**config.mk**
```make
export PLATFORM = ihp-sg13g2
export DESIGN_NAME = handshake_rr_arbiter
export DESIGN_NICKNAME = d
export VERILOG_FILES = /design/src/rtl/handshake_pkg.sv /design/src/rtl/handshake_rr_arbiter_rr_pick.sv /design/src/rtl/handshake_rr_arbiter.sv
export SDC_FILE = /design/constraint.sdc
export NUM_CORES = 1
export LEC_CHECK = 0
export BUFFER_PORTS_ARGS = -buffer_cell sg13g2_buf_2
export CAP_MARGIN = 25
export CORE_AREA = 20 20 83 86
export DETAILED_ROUTE_END_ITERATION = 16
export DIE_AREA = 0 0 103 106
export SKIP_CTS_REPAIR_TIMING = 1
export SLEW_MARGIN = 20
export SYNTH_ARGS = -nofsm -noshare
export SYNTH_HDL_FRONTEND = slang
export SYNTH_HIERARCHICAL = 1
export SYNTH_SLANG_ARGS = --single-unit
```
**constraint.sdc**
```tcl
create_clock -name clk -period 2.3 [get_ports clk]
set_input_delay 0.345 -clock clk [delete_from_list [all_inputs] [get_ports clk]]
set_output_delay 0.345 -clock clk [all_outputs]
set_load 0.01 [all_outputs]
```
**src/rtl/handshake_pkg.sv**
```systemverilog
// Shared types and default widths for the handshake round-robin arbiter.
// The grant counters exist only when HSARB_STATS_EN is defined.
package handshake_pkg;

    // The slot FSM state doubles as m_valid.
    typedef enum logic {
        ST_EMPTY = 1'b0,
        ST_FULL  = 1'b1
    } state_t;

    localparam int HSARB_N  = 4;
    localparam int HSARB_DW = 4;
    localparam int HSARB_IW = 2;
    localparam int HSARB_CW = 8;

endpackage

```
**src/rtl/handshake_rr_arbiter_rr_pick.sv**
```systemverilog
// Combinational round-robin picker: rotate requests by ptr, take the lowest set bit,
// then rotate the index back so the search order is ptr, ptr+1, ..., wrapping mod N.
module rr_pick #(
    parameter int N  = 4,
    parameter int IW = 2
) (
    input  logic [N-1:0]  req,
    input  logic [IW-1:0] ptr,
    output logic [N-1:0]  gnt_oh,
    output logic [IW-1:0] gnt_idx,
    output logic          any
);

    localparam logic [IW:0] N_W = (IW+1)'(N);

    logic [2*N-1:0] req2;
    logic [N-1:0]   rot;
    logic [IW-1:0]  off;
    logic           found;
    logic [IW:0]    sum;

    always_comb begin
        req2  = {req, req};
        rot   = req2[ptr +: N];
        off   = '0;
        found = 1'b0;
        for (int unsigned i = 0; i < N; i++) begin
            if (rot[i] && !found) begin
                off   = IW'(i);
                found = 1'b1;
            end
        end
        // Rotate back; N need not be a power of two, so wrap explicitly.
        sum = {1'b0, off} + {1'b0, ptr};
        if (sum >= N_W) begin
            sum = sum - N_W;
        end
        gnt_idx = sum[IW-1:0];
        gnt_oh  = '0;
        if (found) begin
            gnt_oh[gnt_idx] = 1'b1;
        end
    end

    assign any = |req;

endmodule

```
**src/rtl/handshake_rr_arbiter.sv**
```systemverilog
// Round-robin arbiter feeding one valid/ready sink from N valid/ready sources through
// a one-entry output slot. Optional per-requester grant counters: HSARB_STATS_EN.
module handshake_rr_arbiter
    import handshake_pkg::*;
#(
    parameter int N  = HSARB_N,
    parameter int DW = HSARB_DW,
    parameter int IW = HSARB_IW
`ifdef HSARB_STATS_EN
    ,
    parameter int CW = HSARB_CW
`endif
) (
    input  logic            clk,
    input  logic            rst_n,
    input  logic [N-1:0]    s_valid,
    input  logic [N*DW-1:0] s_data,
    output logic [N-1:0]    s_ready,
    output logic            m_valid,
    output logic [DW-1:0]   m_data,
    output logic [IW-1:0]   m_src,
    input  logic            m_ready
`ifdef HSARB_STATS_EN
    ,
    output logic [N*CW-1:0] grant_cnt
`endif
);

    state_t        state_q, state_d;
    logic [IW-1:0] ptr_q;
    logic [IW-1:0] ptr_nxt;
    logic [DW-1:0] data_q;
    logic [IW-1:0] src_q;
    logic [DW-1:0] sel_data;
    logic [N-1:0]  gnt_oh;
    logic [IW-1:0] gnt_idx;
    logic          any;
    logic          grant;

    rr_pick #(
        .N  (N),
        .IW (IW)
    ) u_pick (
        .req     (s_valid),
        .ptr     (ptr_q),
        .gnt_oh  (gnt_oh),
        .gnt_idx (gnt_idx),
        .any     (any)
    );

    always_comb begin
        state_d  = state_q;
        // The slot can take a word when empty or when it drains this cycle.
        grant    = rst_n & any & ((state_q == ST_EMPTY) | m_ready);
        s_ready  = grant ? gnt_oh : '0;
        sel_data = s_data[gnt_idx*DW +: DW];
        ptr_nxt  = (gnt_idx == IW'(N-1)) ? '0 : gnt_idx + 1'b1;
        case (state_q)
            ST_EMPTY: if (grant) state_d = ST_FULL;
            ST_FULL:  if (m_ready) state_d = any ? ST_FULL : ST_EMPTY;
            default:  state_d = ST_EMPTY;
        endcase
    end

    always_ff @(posedge clk) begin
        if (!rst_n) begin
            state_q <= ST_EMPTY;
            ptr_q   <= '0;
            data_q  <= '0;
            src_q   <= '0;
        end else begin
            state_q <= state_d;
            if (grant) begin
                data_q <= sel_data;
                src_q  <= gnt_idx;
                ptr_q  <= ptr_nxt;
            end
        end
    end

    assign m_valid = (state_q == ST_FULL);
    assign m_data  = data_q;
    assign m_src   = src_q;

`ifdef HSARB_STATS_EN
    logic [N-1:0][CW-1:0] cnt_q;

    always_ff @(posedge clk) begin
        if (!rst_n) begin
            cnt_q <= '0;
        end else begin
            for (int unsigned i = 0; i < N; i++) begin
                if (s_valid[i] && s_ready[i] && (cnt_q[i] != '1)) begin
                    cnt_q[i] <= cnt_q[i] + 1'b1;
                end
            end
        end
    end

    assign grant_cnt = cnt_q;
`endif

endmodule
```
**ihp-sg13g2_excerpts/config.mk**
```make
# Excerpt of ihp-sg13g2/config.mk
# A value set with ?= is a default, which the design's own settings replace.
export DONT_USE_CELLS += \
sg13g2_lgcp_1 \
sg13g2_sighold \
sg13g2_slgcp_1 \
sg13g2_dfrbp_2
export IO_PLACER_V ?= Metal2
export IO_PLACER_H ?= Metal3
export CORE_MARGIN ?= 17.5
export PLACE_DENSITY ?= 0.65
export MIN_ROUTING_LAYER    ?= Metal2
export MAX_ROUTING_LAYER    ?= Metal5
```
**ihp-sg13g2_excerpts/tech.lef**
```lef
# Excerpt of ihp-sg13g2/lef/sg13g2_tech.lef
LAYER Metal1
  TYPE ROUTING ;
  DIRECTION HORIZONTAL ;
  PITCH 0.42 ;
  WIDTH 0.16 ;
END Metal1
LAYER Metal2
  TYPE ROUTING ;
  DIRECTION VERTICAL ;
  PITCH 0.48 ;
  WIDTH 0.20 ;
END Metal2
LAYER Metal3
  TYPE ROUTING ;
  DIRECTION HORIZONTAL ;
  PITCH 0.42 ;
  WIDTH 0.20 ;
END Metal3
LAYER Metal4
  TYPE ROUTING ;
  DIRECTION VERTICAL ;
  PITCH 0.48 ;
  WIDTH 0.20 ;
END Metal4
LAYER Metal5
  TYPE ROUTING ;
  DIRECTION HORIZONTAL ;
  PITCH 0.42 ;
  WIDTH 0.20 ;
END Metal5
# Excerpt of ihp-sg13g2/lef/sg13g2_stdcell.lef
SITE CoreSite
  CLASS CORE ;
  SIZE 0.48 BY 3.78 ;
END CoreSite
```
**ihp-sg13g2_excerpts/setRC.tcl**
```tcl
# Excerpt of ihp-sg13g2/setRC.tcl
# kohm/um and pF/um, for estimates until the routed wires are extracted.
set_layer_rc -layer Metal2 -resistance 2.53519E-03 -capacitance 1.69121E-04
set_layer_rc -layer Metal3 -resistance 1.54329E-03 -capacitance 1.82832E-04
set_layer_rc -layer Metal4 -resistance 6.31424E-04 -capacitance 1.66454E-04
set_layer_rc -layer Metal5 -resistance 6.84051E-04 -capacitance 8.57431E-05
set_wire_rc -signal -resistance 2.07259E-03 -capacitance 1.73072E-04
set_wire_rc -clock -resistance 2.48603E-03 -capacitance 1.44812E-04
```
**ihp-sg13g2_excerpts/cells.lib**
```liberty
/* An excerpt, not the whole library; the values are those that the flow read. It holds, for a
   selection of cell families, the type with the most total area after synthesis of the first run.
   It also covers part of the worst setup path after layout of the first run. Some of that path's
   arcs have their delay table, with only the index points near the path's slews and loads.
   Everything else is left out. */
/* ihp-sg13g2/lib/sg13g2_stdcell_typ_1p20V_25C.lib */
library (sg13g2_stdcell_typ_1p20V_25C) {
  delay_model : table_lookup;
  capacitive_load_unit (1,pf);
  leakage_power_unit : "1pW";
  time_unit : "1ns";
  voltage_unit : "1V";
  input_threshold_pct_fall : 50;
  input_threshold_pct_rise : 50;
  nom_temperature : 25;
  nom_voltage : 1.2;
  output_threshold_pct_fall : 50;
  output_threshold_pct_rise : 50;
  slew_lower_threshold_pct_fall : 20;
  slew_lower_threshold_pct_rise : 20;
  slew_upper_threshold_pct_fall : 80;
  slew_upper_threshold_pct_rise : 80;
  operating_conditions (sg13g2_stdcell_typ_1p20V_25C) {
    process : 1;
    temperature : 25;
    voltage : 1.2;
  }
  lu_table_template (TIMING_DELAY_7x7ds1) {
    variable_1 : input_net_transition;
    variable_2 : total_output_net_capacitance;
  }
  cell (sg13g2_a21oi_1) {
    area : 9.072;
    cell_leakage_power : 114.477;
    pin (Y) {
      direction : "output";
      function : "!((A1*A2)+B1)";
    }
    pin (A1) {
      direction : "input";
      capacitance : 0.00301392;
      rise_capacitance : 0.00298592;
      fall_capacitance : 0.00304192;
    }
    pin (A2) {
      direction : "input";
      capacitance : 0.00304949;
      rise_capacitance : 0.00309582;
      fall_capacitance : 0.00300316;
    }
    pin (B1) {
      direction : "input";
      capacitance : 0.00287829;
      rise_capacitance : 0.0029488;
      fall_capacitance : 0.00280779;
    }
  }
  cell (sg13g2_and2_1) {
    area : 9.072;
    pin (X) {
      direction : "output";
      function : "(A*B)";
      timing () {
        related_pin : "B";
        timing_sense : positive_unate;
        timing_type : combinational;
        cell_fall (TIMING_DELAY_7x7ds1) {
          index_1 ("0.0186, 0.0966");
          index_2 ("0.001, 0.0234");
          values ( \
            "0.0614448, 0.117965", \
            "0.0973659, 0.155017" \
          );
        }
      }
    }
    pin (A) {
      direction : "input";
      capacitance : 0.00254256;
      rise_capacitance : 0.00254437;
      fall_capacitance : 0.00254074;
    }
    pin (B) {
      direction : "input";
      capacitance : 0.00253612;
      rise_capacitance : 0.0025895;
      fall_capacitance : 0.00248274;
    }
  }
  cell (sg13g2_buf_2) {
    area : 9.072;
    pin (X) {
      direction : "output";
      function : "A";
      timing () {
        related_pin : "A";
        timing_sense : positive_unate;
        timing_type : combinational;
        cell_fall (TIMING_DELAY_7x7ds1) {
          index_1 ("0.0186, 0.0966");
          index_2 ("0.001, 0.0468");
          values ( \
            "0.0610477, 0.122568", \
            "0.0973287, 0.160149" \
          );
        }
      }
    }
    pin (A) {
      direction : "input";
      capacitance : 0.00261926;
      rise_capacitance : 0.002663;
      fall_capacitance : 0.00257552;
    }
  }
  cell (sg13g2_dfrbpq_1) {
    area : 48.9888;
    cell_leakage_power : 510.516;
    pin (Q) {
      direction : "output";
      function : "IQ";
    }
    pin (CLK) {
      direction : "input";
      capacitance : 0.00276968;
      rise_capacitance : 0.00296935;
      fall_capacitance : 0.00253673;
    }
    pin (D) {
      direction : "input";
      capacitance : 0.00141962;
      rise_capacitance : 0.00140953;
      fall_capacitance : 0.00142972;
    }
    pin (RESET_B) {
      direction : "input";
      capacitance : 0.00508666;
      rise_capacitance : 0.00509659;
      fall_capacitance : 0.00507838;
    }
    ff (IQ,IQN) {
      clear : "RESET_B'";
      clocked_on : "CLK";
      next_state : "D";
    }
  }
  cell (sg13g2_inv_1) {
    area : 5.4432;
    pin (Y) {
      direction : "output";
      function : "!(A)";
      timing () {
        related_pin : "A";
        timing_sense : negative_unate;
        timing_type : combinational;
        cell_rise (TIMING_DELAY_7x7ds1) {
          index_1 ("0.0186, 0.0966");
          index_2 ("0.001, 0.0234");
          values ( \
            "0.0205647, 0.0848969", \
            "0.0398334, 0.127379" \
          );
        }
      }
    }
    pin (A) {
      direction : "input";
      capacitance : 0.00286745;
      rise_capacitance : 0.0029192;
      fall_capacitance : 0.00281571;
    }
  }
  cell (sg13g2_mux4_1) {
    area : 38.1024;
    cell_leakage_power : 464.975;
    pin (X) {
      direction : "output";
      function : "(A0*(!S0*!S1))+(A1*(S0*!S1))+(A2*(!S0*S1))+(A3*(S0*S1))";
    }
    pin (A0) {
      direction : "input";
      capacitance : 0.0027824;
      rise_capacitance : 0.00282588;
      fall_capacitance : 0.00273892;
    }
    pin (A1) {
      direction : "input";
      capacitance : 0.00275974;
      rise_capacitance : 0.00280055;
      fall_capacitance : 0.00271894;
    }
    pin (A2) {
      direction : "input";
      capacitance : 0.00278105;
      rise_capacitance : 0.0028228;
      fall_capacitance : 0.0027393;
    }
    pin (A3) {
      direction : "input";
      capacitance : 0.00284281;
      rise_capacitance : 0.00288339;
      fall_capacitance : 0.00280222;
    }
    pin (S0) {
      direction : "input";
      capacitance : 0.00824878;
      rise_capacitance : 0.00983066;
      fall_capacitance : 0.0066669;
    }
    pin (S1) {
      direction : "input";
      capacitance : 0.00501805;
      rise_capacitance : 0.0050733;
      fall_capacitance : 0.0049628;
    }
  }
  cell (sg13g2_nand2_1) {
    area : 7.2576;
    cell_leakage_power : 81.2456;
    pin (Y) {
      direction : "output";
      function : "!(A*B)";
      timing () {
        related_pin : "B";
        timing_sense : negative_unate;
        timing_type : combinational;
        cell_rise (TIMING_DELAY_7x7ds1) {
          index_1 ("0.0186, 0.0966, 0.174");
          index_2 ("0.001, 0.0234");
          values ( \
            "0.0264791, 0.090237", \
            "0.0522366, 0.133473", \
            "0.0659379, 0.1681" \
          );
        }
      }
    }
    pin (A) {
      direction : "input";
      capacitance : 0.00288593;
      rise_capacitance : 0.00292764;
      fall_capacitance : 0.00284422;
    }
    pin (B) {
      direction : "input";
      capacitance : 0.00297812;
      rise_capacitance : 0.00309603;
      fall_capacitance : 0.0028602;
    }
  }
  cell (sg13g2_nand4_1) {
    area : 10.8864;
    pin (Y) {
      direction : "output";
      function : "!(A*B*C*D)";
      timing () {
        related_pin : "B";
        timing_sense : negative_unate;
        timing_type : combinational;
        cell_fall (TIMING_DELAY_7x7ds1) {
          index_1 ("0.0186, 0.0966, 0.174");
          index_2 ("0.001, 0.0234");
          values ( \
            "0.0712232, 0.249198", \
            "0.0971045, 0.281225", \
            "0.115536, 0.311595" \
          );
        }
      }
    }
    pin (A) {
      direction : "input";
      capacitance : 0.00287103;
      rise_capacitance : 0.00290247;
      fall_capacitance : 0.00283958;
    }
    pin (B) {
      direction : "input";
      capacitance : 0.00301034;
      rise_capacitance : 0.00310698;
      fall_capacitance : 0.00291369;
    }
    pin (C) {
      direction : "input";
      capacitance : 0.00302907;
      rise_capacitance : 0.00313842;
      fall_capacitance : 0.00291972;
    }
    pin (D) {
      direction : "input";
      capacitance : 0.00299934;
      rise_capacitance : 0.00312127;
      fall_capacitance : 0.00287742;
    }
  }
  cell (sg13g2_nor2_2) {
    area : 10.8864;
    pin (Y) {
      direction : "output";
      function : "!(A+B)";
      timing () {
        related_pin : "B";
        timing_sense : negative_unate;
        timing_type : combinational;
        cell_fall (TIMING_DELAY_7x7ds1) {
          index_1 ("0.0186, 0.0966, 0.174");
          index_2 ("0.0234, 0.039");
          values ( \
            "0.0476104, 0.0650549", \
            "0.0870498, 0.10944", \
            "0.112864, 0.141504" \
          );
        }
      }
    }
    pin (A) {
      direction : "input";
      capacitance : 0.00580332;
      rise_capacitance : 0.0057576;
      fall_capacitance : 0.00584904;
    }
    pin (B) {
      direction : "input";
      capacitance : 0.00560432;
      rise_capacitance : 0.00575112;
      fall_capacitance : 0.00545751;
    }
  }
  cell (sg13g2_o21ai_1) {
    area : 9.072;
    cell_leakage_power : 126.64;
    pin (Y) {
      direction : "output";
      function : "!((A1+A2)*B1)";
    }
    pin (A1) {
      direction : "input";
      capacitance : 0.00337155;
      rise_capacitance : 0.00346418;
      fall_capacitance : 0.00327892;
    }
    pin (A2) {
      direction : "input";
      capacitance : 0.0033406;
      rise_capacitance : 0.00352754;
      fall_capacitance : 0.00315366;
    }
    pin (B1) {
      direction : "input";
      capacitance : 0.00320963;
      rise_capacitance : 0.00329962;
      fall_capacitance : 0.00311964;
    }
  }
}
```
## Cells and area after synthesis of the first run, for the excerpt's cell types

Instances and area:

| cell | number | area (um^2) |
|---|---|---|
| dfrbpq_1 | 9 | 440.9 |
| mux4_1 | 4 | 152.4 |
| o21ai_1 | 14 | 127.0 |
| a21oi_1 | 8 | 72.6 |
| nand2_1 | 8 | 58.1 |
| and2_1 | 6 | 54.4 |
| inv_1 | 8 | 43.5 |
| nand4_1 | 1 | 10.9 |
| nor2_2 | 1 | 10.9 |
| other types (16) | 30 | 344.7 |
| all cells | 89 | 1315.4 |

## Slew, load and delay along the final worst setup path of the first run

Loads are pin plus wire capacitance. Wire resistance can move a delay away from a plain table lookup.

| launch | value |
|---|---|
| path kind | input to output |
| input arrival | 0.3450 ns |

Arc by arc:

| cell | timing arc | edge in and out | wire delay to the input (ns) | input slew (ns) | load capacitance (pF) | cell delay (ns) |
|---|---|---|---|---|---|---|
| buf_2 | A -> X | fall -> fall | 0.0000 | 0.0001 | 0.0215 | 0.0796 |
| inv_1 | A -> Y | fall -> rise | 0.0002 | 0.0441 | 0.0230 | 0.0972 |
| nand4_1 | B -> Y | rise -> fall | 0.0002 | 0.1011 | 0.0125 | 0.1933 |
| nand2_1 | B -> Y | fall -> rise | 0.0001 | 0.1711 | 0.0202 | 0.1522 |
| nor2_2 | B -> Y | rise -> fall | 0.0002 | 0.1225 | 0.0347 | 0.1132 |
| and2_1 | B -> X | fall -> fall | 0.0006 | 0.0824 | 0.0045 | 0.0998 |
| buf_2 | A -> X | fall -> fall | 0.0000 | 0.0263 | 0.0122 | 0.0796 |

| at the end point | value |
|---|---|
| data arrival time | 1.1614 ns |
| required time | 1.9550 ns |
| slack | 0.7936 ns |

==> results of run 1 <==
==> power groups by stage <==
stage / clock (mW) / sequential, mW / combinational [mW]
final: 0.0617 / 0.238 / 0.116
after global routing: 0.0707 / 0.238 / 0.129
after CTS: 0.0644 / 0.238 / 0.118
after detailed placement: 0 / 0.241 / 0.117
after global placement: 0 / 0.241 / 0.115
after floorplan: 0 / 0.244 / 0.0754
==> layer usage <==
metal | global-route usage (%) | vias up | wire length [um]
Metal5 | 0 | - | 0
Metal4 | 0 | 0 | 48
Metal3 | 6.19 | 14 | 1410
Metal2 | 11.6 | 348 | 1790
Metal1 | - | 411 | -
==> stage by stage <==
stage          power [mW]  instance area, sq um
4_1_cts             0.420                  1690
3_5_place_dp        0.358                  1650
3_3_place_gp        0.356                  1650
6_report            0.416                  1690
2_1_floorplan       0.319                  1370
5_1_grt             0.438                  1690
==> area by class of cell <==
class / instances / area (sq um) / share of cell area, %
Clock buffer: 3 / 27.2 / 1.61
Clock inverter: 1 / 5.44 / 0.323
Inverter: 8 / 43.5 / 2.58
Multi-Input combinational cell: 69 / 777 / 46.0
Sequential cell: 9 / 441 / 26.1
Tie cell: 9 / 65.3 / 3.87
Timing Repair Buffer: 37 / 328 / 19.5
==> cells in the final DEF (no fill, tap or decap) <==
master    Yosys  routed
nand4_1       1       1
nor2b_1       1       1
a21oi_1       8       8
o21ai_1      14      14
or2_1         1       1
nor2_2        1       1
buf_1         0       4
and3_1        1       1
xor2_1        1       1
a22oi_1       1       1
buf_2         0      36
nand2b_1      4       4
nor3_1        2       2
nand3_1       6       6
tiehi         1       9
a221oi_1      2       2
or2_2         1       1
inv_1         8       9
nor2b_2       2       2
nand2_1       8       8
a21o_1        3       3
and2_1        6       6
dfrbpq_1      9       9
mux4_1        4       4
nor2_1        1       1
nand2b_2      1       1
==> tightest hold or removal path, stage by stage, from the launching register on <==
cell and delay [ns]:
dfrbpq_1 0.19, nand2_1 0.04, o21ai_1 0.05
==> flip-flops by register name, indices dropped and copies added, names as in the netlist <==
name	cells
m_data	4
m_valid	1
m_src	2
ptr_q	2
==> cell families (layout without fill, tap and decap cells) <==
logic type	count (synthesis)	after routing	share of synthesized area (%)
AO/OA/AOI/OAI	28	28	21.1
XOR/XNOR	1	1	1.10
buffers and inverters	10	49	6.90
flip-flops	9	9	33.5
multiplexers	4	4	11.6
other	1	9	0.552
AND/OR/NAND/NOR	36	36	25.2
==> path summary, 6_finish.rpt <==
check             slack, ns        from    endpoint
setup reg to reg       0.93    ptr_q[1]   m_data[3]
setup / recovery       0.79  s_valid[0]  s_ready[1]
hold / removal         0.30   m_data[3]   m_data[3]
hold reg to reg        0.30   m_data[3]   m_data[3]
==> results.md, run 1 <==
* Initial antenna violation count at 0
* Worst Hold Slack at 0.300 ns
* Leakage at 133 nW
* HP Class: reg2reg
* Int Pwr at 0.319 mW
* Number of global-route vias before repair at 832
* Core area at 3770 sq um
* CTS tree: built
* Switching share of power at 23.3%
* # diodes at 0
* Psw at 0.0969 mW
* Vias per Instance at 5.68
* Synth top area cells: dfrbpq_1 (34%), mux4_1 (12%), o21ai_1 (9.7%)
* Clock sink count at 9
* Fillers at 258
* I/O pin count at 34
* Max-fanout violation count at 0
* Maxcap violations at 0
* Clock power share at 14.8%
* PortBufs at 33
* Vias at 773
* Layout Nets at 160
* Number of cells on the worst reg-to-reg path at 8
* Dpl hpwl at 2720 um
* Die area at 10900 sq um
* Flop pwr share at 57.2%
* Startpoint types: input pin
* Setup ws final at 0.794 ns
* Post-synthesis sequential area ratio at 33.5%
* Worst vdd ir at 2.52 mV
* Final core occ at 44.7%
* Row count at 16
* Critical path's slowest cell: nand4_1
* Comb power frac at 28.0%
* Critical path cell sequence: buf_2 -> inv_1 -> nand4_1 -> nand2_1 -> nor2_2 -> and2_1 -> buf_2
* Final min period at 1.51 ns
* Synthesis Warnings at 4
* Final hold viol count at 0
* Fmax at 664 MHz
* Antenna viol nets, final at 0
* CP top delay family: simple AND/OR/NAND/NOR gates
* Pre-antenna DRT Iters at 4
* Mean Syn Cell Area at 14.8 sq um
* Worst Hold Path Cells at 2
* Layout Cells excl Fill at 136
* Gpl congestion at 0.586
* Critical path depth in cells at 7
* CP endpoint kind: output port
* DRT iter0 DRCs at 42
* Placed cells at 132
* Unrepaired setup endpoints after global routing: no
* Area growth syn-to-layout at 28.3%
* Outcome: completed
* Fin crit share at 65.5%
* Initial core utilization at 34.9%
* Global route overflow at 0
* Clk_skew at 0.00193 ns
* Synthesis-stage register bit count at 9
* Syn Inst Count at 89
* H-tree levels at 1
* Count leader, synth: o21ai_1
* First-pass GRT wire length at 5080 um
* Synth Flop Type: dfrbpq_1
* Top cell by count, worst path: buf_2
* Pre-CTS WS at 0.788 ns
* Mapped Area at 1320 sq um
* Chip width at 103 um
* Tap cells at 0
* Root Buffer: buf_2
* WS Path Type: in2out
* Final wirelength at 3240 um
* Largest net degree at the start of global routing at 9
* Synth cell types at 25
* Critical path buffer and inverter count at 3
* Mean routed wirelength per cell at 23.8 um
* Largest fanout on the critical path at 8
* GRT Resource Usage Total at 4.25%
* Slew Limit Fails at 0
* Critical Path Max Stage Delay at 0.19 ns
* CTS Buf Count at 3
* Setup TNS at 0 ns
* # setup viols final at 0
* Relative slew slack at 86.6%
* WP data required at 1.96 ns
* Share of cells above drive strength 1 at 30.1%
* Cell accounting for the most synthesized area: dfrbpq_1
* P per Cell Area at 247 nW/um^2
* Top cells by instance count after synthesis: o21ai_1 (14), dfrbpq_1 (9), a21oi_1 (8), inv_1 (8), nand2_1 (8)
* Clock buffer depth at 2
* Crit path arrival time at 1.16 ns
* Post-route DRC at 0
* Clock-pin transition on the worst setup and hold timing paths at 0.06 ns
* Yosys top cell area share at 33.5%
* Worst slew pin tran at 0.337 ns
* Die Y at 106 um
* Clock Latency Late Sink at 0.16 ns
Power figures use the tool's default switching activity.
==> run 2: changes to the inputs <==
--- a/config.mk
+++ b/config.mk
@@ -5,11 +5,12 @@
 export SDC_FILE = /design/constraint.sdc
 export NUM_CORES = 1
 export LEC_CHECK = 0
+export ABC_AREA = 1
 export BUFFER_PORTS_ARGS = -buffer_cell sg13g2_buf_2
 export CAP_MARGIN = 25
-export CORE_AREA = 20 20 83 86
+export CORE_MARGIN = 20
+export CORE_UTILIZATION = 40
 export DETAILED_ROUTE_END_ITERATION = 16
-export DIE_AREA = 0 0 103 106
 export SKIP_CTS_REPAIR_TIMING = 1
 export SLEW_MARGIN = 20
 export SYNTH_ARGS = -nofsm -noshare
==> constraint.sdc (replaced) <==
create_clock -name clk -period 1.4 [get_ports clk]
set_input_delay 0.21 -clock clk [delete_from_list [all_inputs] [get_ports clk]]
set_output_delay 0.21 -clock clk [all_outputs]
set_load 0.01 [all_outputs]
==> run 2 against run 1 <==
Effect of this change: the run now ends with negative setup slack unresolved; wire length up 13%; sequential share of layout area is 5.0 points lower; clock power grew 64%; combinational power rose to 7.9 times the previous value; synthesized area is 18% higher; worst setup slack lost 0.93 ns; total power rose to 3.6 times the previous value; count of clock-buffer cells in the layout stayed put; critical endpoint is now s_ready[0]; largest cell class unchanged; largest power group is now combinational cells.
==> results.md, run 2 <==
* Psw at 0.596 mW
* Maxcap violations at 0
* Clock Latency Late Sink at 0.16 ns
* Final hold viol count at 0
* Flop pwr share at 32.5%
* Critical path cell sequence: buf_8 -> inv_8 -> nand2_2 -> nand2_2 -> nand2_1 -> nand2_2 -> nor2_2 -> nand2_2 -> nand2_2 -> nand2_2 -> nand2_1 -> nand2_2 -> nor2_2 -> nor2b_1 -> buf_2
* Int Pwr at 0.908 mW
* Worst vdd ir at 8.36 mV
* Placed cells at 185
* Pre-antenna DRT Iters at 4
* Count leader, synth: nand2_1
* Unrepaired setup endpoints after global routing: yes
* Dpl hpwl at 3000 um
* Layout Cells excl Fill at 196
* WS Path Type: reg2out
* Synth cell types at 20
* Vias at 989
* Antenna viol nets, final at 0
* Max reg flops at 4
* Synthesis-stage register bit count at 9
* Die area at 10400 sq um
* Synth top area cells: dfrbpq_1 (29%), nand2_1 (23%), nand2_2 (15%)
* Gpl congestion at 0.580
* Number of cells on the worst reg-to-reg path at 16
* Final min period at 1.54 ns
* Comb power frac at 60.8%
* Setup TNS at -0.743 ns
* Failing checks: negative setup slack
* Share of cells above drive strength 1 at 40.8%
* Mean Syn Cell Area at 11.5 sq um
* Die Y at 102 um
* CTS Buf Count at 3
* I/O pin count at 34
* Worst R2R Start: ptr_q[0]
* Final core occ at 59.9%
* Global route overflow at 0
* # diodes at 0
* WHS Endpoint: ptr_q[0]
* Final wirelength at 3660 um
* Worst Hold Path Cells at 3
* Initial antenna violation count at 0
* Reg2Reg Setup Slack at -0.05 ns
* Mean routed wirelength per cell at 18.7 um
* Startpoint types: flip-flop
* Switching share of power at 39.6%
* Tap cells at 0
* Syn Inst Count at 134
* Placed Area at 1970 sq um
* Crit path arrival time at 1.33 ns
* CTS tree: built
* Top cell by count, worst path: nand2_2
* Synth Flop Type: dfrbpq_1
* Slew Limit Fails at 0
* Fin crit share at 110%
* Number of global-route vias before repair at 992
* Yosys top cell area share at 28.5%
* Row count at 15
* Clock sink count at 9
* DRT iter0 DRCs at 31
* Clock power share at 6.7%
* Clock buffer depth at 2
* Worst r2r dst: m_data[0]
* Post-route DRC at 0
* HP Class: in2reg
* Most common cell after layout, fill and taps aside: nand2_1
* Cell accounting for the most synthesized area: dfrbpq_1
* Critical path's slowest cell: dfrbpq_2
* Root Buffer: buf_2
* Worst slew pin tran at 0.183 ns
* Setup ws final at -0.140 ns
* First-pass GRT wire length at 5750 um
* Chip width at 102 um
* Top cells by instance count after synthesis: nand2_1 (49), nand3_1 (23), nand2_2 (21)
* Most frequent cells in the layout: nand2_1 (42), buf_2 (39), nand2_2 (28)
* Core area at 3510 sq um
* Critical path buffer and inverter count at 3
* Clock-pin transition on the worst setup and hold timing paths at 0.05 ns
* Outcome: complete, but fails checks
* Area growth syn-to-layout at 36.1%
* WP data required at 1.19 ns
* P per Cell Area at 714 nW/um^2
* Vias per Instance at 5.05
* H-tree levels at 1
* Leakage at 95.7 nW
* # setup viols final at 9
* Fmax at 649 MHz
* Synthesis Warnings at 4
* Relative slew slack at 92.7%
* Largest net degree at the start of global routing at 9
* Critical Path Max Stage Delay at 0.21 ns
* CP top delay family: simple AND/OR/NAND/NOR gates
* Pre-CTS WS at -0.0535 ns
* GRT Resource Usage Total at 4.82%
* PortBufs at 33
* Fillers at 221
* Max-fanout violation count at 0
* Hold Startpoint: rst_n
* Mapped Area at 1550 sq um
* Post-synthesis sequential area ratio at 28.5%
* Layout Nets at 220
* CP endpoint kind: output port
* Initial core utilization at 44.0%
* Clk_skew at 0.00209 ns
* Largest fanout on the critical path at 5
* Design Area, Final at 2100 sq um
[run 2: cell count changes after synthesis, sizes merged, moves of 3 or more]
cell   change
and2       -6
mux4       -4
nor2       +6
a21oi      -4
a21o       -3
nand2     +62
o21ai     -13
nand3     +17
[run 2: final cells by class]
cell class,count,area [sq um],share of cell area [%]
Multi-Input combinational cell,115,1050,49.9
Clock buffer,3,27.2,1.29
Clock inverter,1,5.44,0.259
Tie cell,9,65.3,3.10
Timing Repair Buffer,52,459,21.8
Sequential cell,9,445,21.1
Inverter,7,52.6,2.50
[run 2: kinds of logic (layout without fill, tap and decap cells)]
family / count (synthesis) / count (layout) / synth area share, %
buffers and inverters: 9 / 63 / 5.52
AO/OA/AOI/OAI: 5 / 5 / 3.29
XOR/XNOR: 2 / 2 / 1.88
AND/OR/NAND/NOR: 108 / 108 / 60.3
flip-flops: 9 / 9 / 28.5
other: 1 / 9 / 0.469
[run 2: power by group through the flow]
stage                     sequential [mW]  clock (mW)  combinational, mW
after CTS                           0.488       0.107              0.829
after global placement              0.493           0              0.812
after global routing                0.496       0.116               1.02
after detailed placement            0.494           0              0.825
after floorplan                     0.514           0              0.558
final                               0.489       0.101              0.914
[run 2: metal layers]
layer,part of all wire [%],GRT usage [%],routed length [um],up-vias
Metal5,0,0,0,-
Metal4,2.0,0,75,0
Metal3,45,8.04,1630,20
Metal2,53,11.7,1950,425
Metal1,-,-,-,544
[run 2: worst max-delay path by stage]
stage	end	start	depth (start not counted)	slack (ns)
final	s_ready[0]	ptr_q[0]	15	-0.14
after global routing	s_ready[3]	ptr_q[0]	13	-0.25
after CTS	s_ready[0]	ptr_q[0]	15	-0.25
after detailed placement	s_ready[0]	ptr_q[0]	15	-0.05
after global placement	s_ready[0]	ptr_q[0]	15	-0.001
after floorplan	s_ready[0]	ptr_q[0]	11	0.07
[run 2: worst register-to-register path: cells and delay by family (launching register included)]
family        cells  stage delay, ns
simple gates     12            0.83
flops             1            0.21
buf+inv           4            0.31
[run 2: metrics by stage]
step                      power (mW)  hold WS (ns)
after floorplan                 1.07         0.296
after global placement          1.31         0.290
after detailed placement        1.32         0.292
after CTS                       1.42         0.249
after global routing            1.64         0.257
final                           1.50         0.258
==> run 3: changes to the inputs <==
--- a/config.mk
+++ b/config.mk
@@ -5,13 +5,13 @@
 export SDC_FILE = /design/constraint.sdc
 export NUM_CORES = 1
 export LEC_CHECK = 0
-export ABC_AREA = 1
 export BUFFER_PORTS_ARGS = -buffer_cell sg13g2_buf_2
 export CAP_MARGIN = 25
-export CORE_MARGIN = 20
-export CORE_UTILIZATION = 40
+export CORE_AREA = 20 20 83 86
 export DETAILED_ROUTE_END_ITERATION = 16
+export DIE_AREA = 0 0 103 106
 export SKIP_CTS_REPAIR_TIMING = 1
+export SKIP_LAST_GASP = 1
 export SLEW_MARGIN = 20
 export SYNTH_ARGS = -nofsm -noshare
 export SYNTH_HDL_FRONTEND = slang
==> run 3 against run 2 <==
Effect of this change: the flow now finishes without violations; sequential power shrank 20%; cell area shrank 19%; die area rose by 4.6%; critical path type is now reg2reg; highest routed layer unchanged.
==> results.md, run 3 (synthesized netlist as in run 1, its figures left out) <==
* Root Buffer: buf_2
* Final hold viol count at 0
* Relative slew slack at 86.9%
* Setup ws final at 0.182 ns
* Vias per Instance at 5.47
* Pre-CTS WS at 0.157 ns
* Worst vdd ir at 2.67 mV
* Clock sink count at 9
* Max-fanout violation count at 0
* Largest fanout on the critical path at 6
* Most common cell after layout, fill and taps aside: buf_2
* Area growth syn-to-layout at 29.0%
* Gpl congestion at 0.569
* Die area at 10900 sq um
* PortBufs at 33
* H-tree levels at 1
* Die Y at 106 um
* Final min period at 1.22 ns
* Share of cells above drive strength 1 at 30.7%
* Outcome: completed
* Metal4 Wirelength at 13 um
* Placed Area at 1660 sq um
* Critical path buffer and inverter count at 1
* Critical Path Max Stage Delay at 0.26 ns
* Wire length on Metal3 at 1330 um
* WS Path Type: reg2reg
* # diodes at 0
* Antenna viol nets, final at 0
* Overall power at 0.682 mW
* Dpl hpwl at 2560 um
* Vias at 749
* Top cell by count, worst path: o21ai_1
* Max reg flops at 4
* HP Class: reg2reg
* GRT Resource Usage Total at 3.91%
* Top Metal Used: Metal4
* Critical path's slowest cell: mux4_1
* Setup TNS at 0 ns
* Wire length on Metal2 at 1710 um
* Critical path cell sequence: or2_2 -> o21ai_1 -> a221oi_1 -> buf_2 -> mux4_1 -> nand3_1 -> o21ai_1
* Unrepaired setup endpoints after global routing: no
* Largest net degree at the start of global routing at 9
* Post-route DRC at 0
* Maxcap violations at 0
* Worst slew pin tran at 0.329 ns
* Row count at 16
* Number of global-route vias before repair at 766
* CP top delay family: multiplexers
* CTS Buf Count at 3
* Final wirelength at 3050 um
* # setup viols final at 0
* Fmax at 821 MHz
* Pre-antenna DRT Iters at 4
* Layout Nets at 161
* Startpoint types: flip-flop
* DRT iter0 DRCs at 60
* CTS tree: built
* Design Area, Final at 1700 sq um
* Clock-pin transition on the worst setup and hold timing paths at 0.06 ns
* WP data required at 1.45 ns
* Slew Limit Fails at 0
* Initial core utilization at 34.9%
* Most frequent cells in the layout: buf_2 (37), o21ai_1 (14), inv_1 (9), dfrbpq_1 (9), tiehi (9)
* Tap cells at 0
* Chip width at 103 um
* Crit path arrival time at 1.26 ns
* Clock Latency Late Sink at 0.16 ns
* CP endpoint kind: flip-flop
* Clk_skew at 0.000978 ns
* I/O pin count at 34
* Reg2Reg Setup Slack at 0.18 ns
* P per Cell Area at 402 nW/um^2
* Mean routed wirelength per cell at 22.2 um
* Fillers at 246
* First-pass GRT wire length at 4660 um
* Clock buffer depth at 2
* Core area at 3770 sq um
* Leakage at 135 nW
* Fin crit share at 87.0%
* Global route overflow at 0
* Initial antenna violation count at 0
==> run 3: cell count changes in the layout (fill, tap and decap cells not counted), moves of 4 or more <==
| cell | delta |
|---|---|
| nand3_1 | -17 |
| a21oi_1 | +5 |
| nand2_1 | -34 |
| o21ai_1 | +13 |
| and2_1 | +6 |
| nand2_2 | -28 |
| mux4_1 | +4 |
| buf_1 | -11 |
| nand2b_1 | +4 |
==> run 3: worst paths after layout <==
check            start  depth (start not counted)   endpoint
max           ptr_q[1]                          7  m_data[0]
min          m_data[1]                          2  m_data[1]
max reg2reg   ptr_q[1]                          7  m_data[0]
min reg2reg  m_data[1]                          2  m_data[1]
==> run 3: power breakdown <==
| group | internal (mW) | switching (mW) |
|---|---|---|
| clock | 0.0447 | 0.0574 |
| sequential | 0.379 | 0.0111 |
| combinational | 0.101 | 0.0882 |
==> run 3: per-layer routing <==
layer   GRT usage [%]  up-vias
Metal1              -      413
Metal3           5.92        6
Metal2           10.4      330
Metal5              0        -
Metal4              0        0
==> run 3: area by class of cell <==
class	instances	area, sq um	share of cell area [%]
multi-input cells	69	777	45.8
flip-flops and latches	9	441	26.0
repair buffers	38	337	19.9
tie cells	9	65.3	3.85
inverters	8	43.5	2.57
clock buffers	3	27.2	1.60
clock inverters	1	5.44	0.321
==> run 3: worst min-delay path: cells and delay by family (launching register included) <==
kind,cells,cell delay (ns)
compound gates,1,0.05
simple gates,1,0.04
flops,1,0.19
==> run 3: metrics by stage <==
step	util (%)	hold slack [ns]	instances
global placement	44.1	0.283	133
finish	45.0	0.296	137
floorplan	-	0.295	97
detailed placement	44.1	0.285	133
CTS	45.0	0.303	137
global route	45.0	0.313	137
